`src/rtl/prod_accum.sv`:
```
// Multiply-accumulate back end: sums a programmed number of 8-bit products
// arriving over valid/ready and presents the result on a held output handshake.
module prod_accum #(
  parameter int ACC_W = 16,
  parameter int LEN_W = 4
) (
  input  logic             clk,
  input  logic             rst,
  input  logic             start,
  input  logic [LEN_W-1:0] len,
  input  logic             in_valid,
  output logic             in_ready,
  input  logic [7:0]       prod,
  output logic             out_valid,
  input  logic             out_ready,
  output logic [ACC_W-1:0] sum,
  output logic             overflow,
  output logic             busy
);

  typedef enum logic [1:0] {
    IDLE,
    ACC,
    DONE
  } state_t;

  state_t           state;
  logic [ACC_W-1:0] acc;
  logic [LEN_W-1:0] count;
  logic [LEN_W-1:0] len_q;
  logic             ovf;

  logic [ACC_W:0]   add;
  logic [LEN_W-1:0] count_next;
  logic             xfer;

  always_comb begin
    add        = {1'b0, acc} + {{(ACC_W + 1 - 8){1'b0}}, prod};
    count_next = count + LEN_W'(1);
    xfer       = in_valid && (state == ACC);
  end

  always_ff @(posedge clk) begin
    if (rst) begin
      state <= IDLE;
      acc   <= '0;
      count <= '0;
      len_q <= '0;
      ovf   <= 1'b0;
    end else begin
      case (state)
        IDLE: begin
          if (start) begin
            len_q <= len;
            acc   <= '0;
            count <= '0;
            ovf   <= 1'b0;
            state <= (len == '0) ? DONE : ACC;
          end
        end
        ACC: begin
          if (xfer) begin
            acc   <= add[ACC_W-1:0];
            // Carry out of the top bit is sticky for the rest of the job.
            ovf   <= ovf | add[ACC_W];
            count <= count_next;
            if (count_next == len_q) state <= DONE;
          end
        end
        DONE: begin
          if (out_ready) state <= IDLE;
        end
        default: state <= IDLE;
      endcase
    end
  end

  assign in_ready  = (state == ACC);
  assign out_valid = (state == DONE);
  assign busy      = (state != IDLE);
  assign sum       = acc;
  assign overflow  = ovf;

endmodule

```
`config.mk`:
```
export PLATFORM = ihp-sg13g2
export DESIGN_NAME = prod_accum
export DESIGN_NICKNAME = d
export VERILOG_FILES = /design/src/rtl/prod_accum.sv
export SDC_FILE = /design/constraint.sdc
export NUM_CORES = 1
export LEC_CHECK = 0
export ABC_AREA = 1
export BUFFER_PORTS_ARGS = -buffer_cell sg13g2_buf_2
export CORE_UTILIZATION = 59
export CTS_CLUSTER_SIZE = 5
export DETAILED_ROUTE_END_ITERATION = 10
export PLACE_DENSITY = 0.87
export SKIP_LAST_GASP = 1
export SLEW_MARGIN = 10
export SYNTH_ARGS = -nofsm -noshare
export SYNTH_HDL_FRONTEND = slang
export SYNTH_SLANG_ARGS = --single-unit
```
`constraint.sdc`:
```
create_clock -name clk -period 4 [get_ports clk]
set_clock_uncertainty 0.15 [all_clocks]
set_input_delay 0.2 -clock clk [delete_from_list [all_inputs] [get_ports clk]]
set_output_delay 0.2 -clock clk [all_outputs]
set_load 0.05 [all_outputs]
```
# Word level (Yosys, flattened, before mapping)
# Cells that the tools add are included.
[totals] register_bits=27 inputBits=17 output_inout_bits=20 word_cells=38
[classes] addsub=2 eq_ne=7 muxes=15 n_bitwise=1 reduce_logical=8
[ops] cell="2-to-1 mux 16 bit" n=2
[ops] cell="one-hot mux 16 bit (2 select lines)" n=1
[ops] cell="adder 16 x 8 -> 17 bit" n=1
[ops] cell="2-to-1 mux 2 bit" n=5
[ops] cell="2-to-1 mux 4 bit" n=2
[ops] cell="one-hot mux 4 bit (2 select lines)" n=1
[ops] cell="!= test 2 x 1 -> 1 bit, second input constant" n=3
[ops] cell="one-hot mux 2 bit (3 select lines)" n=1
[ops] cell="adder 4 x 1 -> 4 bit, second input constant" n=1
[ops] cell="equality test 4 bit" n=1
[ops] cell="zero test 4 bit" n=1
[ops] cell="AND reduction 4 bit" n=1
[ops] cell="nonzero test 2 bit" n=2
[ops] cell="AND reduction 3 bit" n=1
[ops] cell="equality test 2 x 1 -> 1 bit, second input constant" n=1
[ops] cell="equality test 2 bit, second input constant" n=1
[ops] cell="zero test 2 bit" n=1
[ops] cell="2-to-1 mux 1 bit" n=2
[ops] cell="!= test 2 bit, second input constant" n=1
[ops] cell="one-hot mux 1 bit (2 select lines)" n=1
[ops] cell="AND reduction 2 bit" n=1
[ops] cell="logical AND 1 bit" n=1
[ops] cell="bitwise OR 1 bit" n=1

# Depth between registers and ports, before layout
# Gate-level depths: netlist (run 1).
[depth] ltp_word=5 ltp_mapped=13 ltp_nobuf=13

# Worst setup path after synthesis (run 1)
# No wires, ideal clock.
[synth_path] path_kind="reg-to-reg" start="reg acc[0] (netlist: sum[0])" end="reg acc[15] (netlist: sum[15])" t_arrival_ps=1458 slack_ps=2272 path_stages_with_launch=14 path_buffers=0 path_cell_list="dfrbpq_1 nand2_2 o21ai_1 nand2_2 nand3_1 nand3_1 nand2_2 nand3_1 nand2_2 nand3_1 nor3_2 nand3_1 nand2_1 nor2_1"
[synth_between] elab_chain_cells=3
[synth_rtl] element="start: declaration" line="28" rtl="logic [ACC_W-1:0] acc;"
[synth_rtl] element="start signal: assignment" line="63" rtl="acc <= add[ACC_W-1:0];"
[synth_rtl] element="adder 16 x 8 -> 17 bit" line="38" rtl="add = {1'b0, acc} + {{(ACC_W + 1 - 8){1'b0}}, prod};"
[synth_rtl] element="2-to-1 mux 16 bit" line="62" rtl="if (xfer) begin"
[synth_rtl] element="one-hot mux 16 bit (2 select lines)" line="51" rtl="case (state)"
# Every way passes these cells. The select of a mux whose other input is x is not followed.
# A chain may end at the register's enable or synchronous reset.

# Worst setup path after layout (run 1)
[layout_path] start="reg acc[0] (netlist: sum[0])" end="reg ovf (netlist: overflow)"
[layout_between] elab_chain_cells=4
[layout_rtl] element="adder 16 x 8 -> 17 bit" line="38"
[layout_rtl] element="bitwise OR 1 bit" line="65" rtl="ovf <= ovf | add[ACC_W];"
[layout_rtl] element="2-to-1 mux 1 bit" line="62"
[layout_rtl] element="one-hot mux 1 bit (2 select lines)" line="51"
[layout_rtl] element="end signal: assignment" line="65"
[layout_rtl] element="end: declaration" line="31" rtl="logic ovf;"
# Every way passes these cells. The select of a mux whose other input is x is not followed.

==> out/results.ini, run 1 <==
[timing]
rsz0062_at_grt = no
drv_fanout = 0
setup_ws_ns = 2.21
hold_viol_final = 0
relSlewSlack_pct = 87.1
setup_tns_ns = 0
max_freq_mhz = 558
worstMarginPinSlew_ns = 0.323
post-route-min-period_ns = 1.79
setup_viol = 0
slew_viol_final = 0
fin_crit_sh_pct = 44.8

[logic_synthesis]
synth_cell_type_count = 25
synthFlopType = dfrbpq_1
synth_top_area_share_pct = 46.8
synthCells = 203
yosysSeqAreaShare_pct = 46.8
yosys.area.top_type = dfrbpq_1
ys_ff_latch = 27
avgSynthCellArea_um2 = 13.9
synthesis.area_um2 = 2830
netlist_top_cells_area = dfrbpq_1, a21oi_1, nand2_1
yosysWarnings = 1

[pwr]
power_density_nw_per_um2 = 209
leakagePower_nw = 75.7
irDropWorstVdd_mv = 1.81

[setup_path]
ff2ff_path_depth = 12
crit_type = flop to flop
worstPathRequired_ns = 3.93
endpoint_kind = flop
r2r_start = sum[0]
startpoint = sum[0]
cp-start-kind = flop
r2r_end = overflow
arrival_ns = 1.73
r2r_slack_ns = 2.21
cp_max_fo = 4

[global_route]
grt_pass1_vias = 1473
grt_max_degree = 9
gr-total-overflow = 0
grt_pass1_wl_um = 8310
gr-usage-all-layers_pct = 6.86
antenna_found_initial = 0

[placement]
dp_cells = 266
io_buffers = 36
place_ws_ns = 2.23
routabilityCongestion = 0.478
placed_area_um2 = 3350
hpwl_um = 3970

[layout]
final_cell_mix = buf_2, nand2_1, dfrbpq_1, tiehi, inv_1
fin_util_pct = 78.2
final_layout_size_suffix_gt1_share_pct = 17.1
multi_input_area_um2 = 1350
antennaDiodeCount = 0
final_cell_area_um2 = 3450
n_fill_cell = 211
area_growth_pct = 22.0
fin_cells = 275
final_nets = 293
final_common_cell = buf_2
regArea_um2 = 1320

[die]
start_util_pct = 64.1
die_h_um = 104
chipWidth_um = 104
tap_cells = 0
core_um2 = 4410
io_pins = 37
dieArea_um2 = 10900
num_rows = 17

[clock_tree]
cts_tree = built
clkTransAtPathRegs_ns = 0.08
insertion_delay_ns = 0.20
htree_levels = 2
cts-root-buf = buf_2
clock-sinks = 27
cts_made_buffers = 5
clk_path_buf_depth = 2

[route]
ant_nets = 0
dr_total_vias = 1484
avgViaCountPerCell = 5.40
drc = 0
drt_wl_total_um = 5130
wl_per_cell_um = 18.7
drt_first_pass_iters = 4
drt_iter0_drc = 78

[worst_hold_path]
hold_depth = 3
hp-class = input port to flop
min_to = len_q[2]
worstHoldStart = len[2]

[run_status]
outcome = completed

[job]
cap_viol_max_count = 0

cell usage after synthesis (all sizes together), types with 4 or more instances:
cell / count
a21oi: 24
and2: 5
dfrbpq: 27
inv: 24
nand2: 31
nand2b: 11
nand3: 12
nand3b: 4
nor2: 20
nor3: 7
o21ai: 15
xor2: 6
flip-flops by register name, indices dropped and copies added, names as in the netlist:
register,count
count,4
len_q,4
overflow,1
state,2
sum,16
per-layer routing:
layer | part of all wire (%) | GRT usage (%) | vias to the layer above | routed length (um)
Metal3 | 42 | 10.5 | 31 | 2170
Metal1 | - | - | 799 | -
Metal5 | 0.14 | 0 | - | 7
Metal2 | 56 | 17.9 | 652 | 2880
Metal4 | 1.5 | 0 | 2 | 77
stage by stage:
step / hold WS (ns) / power (mW)
2_1_floorplan: 0.109 / 0.588
3_3_place_gp: 0.135 / 0.638
3_5_place_dp: 0.141 / 0.643
4_1_cts: 0.00556 / 0.719
5_1_grt: 0.0179 / 0.762
6_report: 0.0247 / 0.720
critical path: stages, from the launching register on:
cell and delay, ns:
dfrbpq_1 0.23, nand2_2 0.08, o21ai_1 0.16, nand2_2 0.10, nand3_1 0.09, nand3_1 0.13, nand2_2 0.06, nand3_1 0.11
nand2_2 0.05, nand3_1 0.15, nor3_2 0.15, nand3_1 0.12, a21oi_1 0.08
area by class of cell:
cell class	instances	area share, %
clock buffer	5	1.31
timing repair buffer	43	11.7
sequential	27	38.3
tie	27	5.68
multi-input combinational	148	39.0
clock inverter	1	0.158
inverter	24	3.79
repair_timing:
| action | 4_1_cts | 5_1_grt |
|---|---|---|
| setup buffers | 0 | 0 |
| resized for setup | 0 | 0 |
| hold endpoints to repair | 3 | 2 |
| hold buffers | 1 | 2 |
cells by family (layout without fill, tap and decap cells):
logic type | Yosys count | in the layout | synth area share (%)
buffers and inverters | 27 | 73 | 5.39
AOI/OAI and AO/OA | 41 | 41 | 13.3
DFF | 27 | 27 | 46.8
other | 1 | 27 | 0.257
and+or+nand+nor | 100 | 100 | 30.7
xor gates and xnor gates | 7 | 7 | 3.59
where the power goes:
| group | internal [mW] | total (mW) | switching (mW) |
|---|---|---|---|
| sequential | 0.410 | 0.430 | 0.0208 |
| clock | 0.0260 | 0.0792 | 0.0532 |
| combinational | 0.0714 | 0.211 | 0.139 |
how the worst max path moves through the flow:
stage	endpoint	slack, ns	cells after the start
floorplan	sum[15]	2.27	13
global placement	overflow	2.27	13
detailed placement	overflow	2.23	13
CTS	overflow	2.26	12
global route	overflow	2.08	12
finish	overflow	2.21	12
Note: power is estimated with default switching activity, not from simulation.
==> inputs of run 2 (changes only) <==
Settings changed: CORE_UTILIZATION 59 to 49, PLACE_DENSITY 0.87 to 0.77.
Clock period 4 ns to 1.6 ns, I/O delays scaled along.
==> run 2 against run 1 <==
The run now ends with negative setup slack unresolved. Worst hold slack got worse by 0.0063 ns. Maximum frequency rose by 2.9%. Core utilization fell by 6.9 points. Global-route usage fell by 0.17 points. Critical path depth rose by 2. Clock power rose to 3.5 times the previous value.
==> out/results.ini, run 2 (synthesis gave the netlist of run 1 again) <==
[run_status]
outcome = finished with violations
violations = negative setup slack

[timing]
setup_tns_ns = -1.06
relSlewSlack_pct = 85.2
setup_ws_ns = -0.143
max_freq_mhz = 574
slew_viol_final = 0
drv_fanout = 0
worstMarginPinSlew_ns = 0.372
setup_viol = 10
hold_viol_final = 0
fin_crit_sh_pct = 109
rsz0062_at_grt = yes
post-route-min-period_ns = 1.74
timing.hold.ws_ns = 0.0184

[route]
drt_wl_total_um = 5860
avgViaCountPerCell = 5.18
ant_nets = 0
drc = 0
drt_first_pass_iters = 4
dr_total_vias = 1622
drt_iter0_drc = 97
wl_per_cell_um = 18.7

[layout]
largest_reg_flops = 16
final_cell_mix = buf_2, buf_1, tiehi, inv_1
final_cell_area_um2 = 3860
final_layout_size_suffix_gt1_share_pct = 21.7
antennaDiodeCount = 0
final_nets = 329
fin_cells = 313
final_common_cell = buf_2
area_growth_pct = 36.5

[job]
cap_viol_max_count = 0

[setup_path]
worstPathRequired_ns = 1.52
arrival_ns = 1.66
crit_type = flop to flop
cp_max_fo = 3
endpoint_kind = flop
cp-start-kind = flop
r2r_slack_ns = -0.14
ff2ff_path_depth = 14

[die]
start_util_pct = 52.3
num_rows = 19
core_um2 = 5410
tap_cells = 0
dieArea_um2 = 12300
chipWidth_um = 111
io_pins = 37
die_h_um = 111

[worst_hold_path]
hold_depth = 5
hp-class = input port to flop

[placement]
io_buffers = 36
hpwl_um = 4100
routabilityCongestion = 0.468
dp_cells = 271
placed_area_um2 = 3390

[clock_tree]
cts_tree = built
htree_levels = 2
clk_path_buf_depth = 2
clock-sinks = 27
cts-root-buf = buf_4
insertion_delay_ns = 0.19
cts_made_buffers = 5
clkTransAtPathRegs_ns = 0.05

[global_route]
gr-usage-all-layers_pct = 6.69
antenna_found_initial = 0
gr-total-overflow = 0
grt_pass1_wl_um = 9370
grt_max_degree = 9
grt_pass1_vias = 1625

[pwr]
irDropWorstVdd_mv = 8.46
power_density_nw_per_um2 = 505
leakagePower_nw = 117

-- run 2: cell count changes in the layout (fill, tap and decap cells not counted), moves of 5 or more --
cell and delta:
nor2_1 -5, buf_4 +5, nor2_2 +5, buf_1 +31
-- run 2: per-layer routing --
| layer | global-route usage (%) | routed length, um |
|---|---|---|
| Metal2 | 17.8 | 3290 |
| Metal3 | 9.88 | 2400 |
| Metal4 | 0.156 | 175 |
| Metal5 | 0 | 0 |
-- run 2: worst paths after layout --
path            from        to
min reg2reg  sum[15]   sum[15]
min            start  state[1]
max reg2reg   sum[0]   sum[14]
max           sum[0]   sum[14]
-- run 2: layout make-up --
type | count | area [um2]
fillers | 273 | 1550
multi-input cells | 148 | 1410
flip-flops and latches | 27 | 1330
repair buffers | 79 | 700
tie cells | 27 | 196
inverters | 24 | 131
clock buffers | 7 | 87.1
clock inverters | 1 | 5.44
-- run 2: through the flow --
step / setup WS, ns / power, mW / utilization (%)
6_report: -0.143 / 1.95 / 71.3
2_1_floorplan: -0.0313 / 1.47 / -
3_5_place_dp: -0.0137 / 1.62 / 62.7
4_1_cts: -0.00954 / 1.93 / 70.4
5_1_grt: -0.246 / 2.05 / 71.3
3_3_place_gp: 0.0148 / 1.61 / 62.7
-- run 2: timing repair --
| action | in CTS | in global routing |
|---|---|---|
| hold buffers | 6 | 0 |
| resized for setup | 0 | 17 |
| setup buffers | 31 | 9 |
| setup endpoints to repair | 3 | 13 |
| pin swaps | 4 | 15 |
| hold endpoints to repair | 8 | 0 |
-- run 2: power by group --
group / switching (mW) / total (mW) / internal, mW
combinational: 0.372 / 0.588 / 0.216
sequential: 0.0491 / 1.08 / 1.03
clock: 0.148 / 0.280 / 0.132
-- run 2: worst max-delay path, stage by stage, from the launching register on --
cell      delay [ns]
dfrbpq_2        0.20
nand2_2         0.05
o21ai_1         0.14
buf_1           0.11
nand2_2         0.05
nand3_1         0.05
nand3_1         0.11
nand2_2         0.06
nand3_1         0.13
nand2_2         0.07
nand3_1         0.13
nor3_2          0.12
buf_2           0.12
nor2_2          0.04
nor3_2          0.08
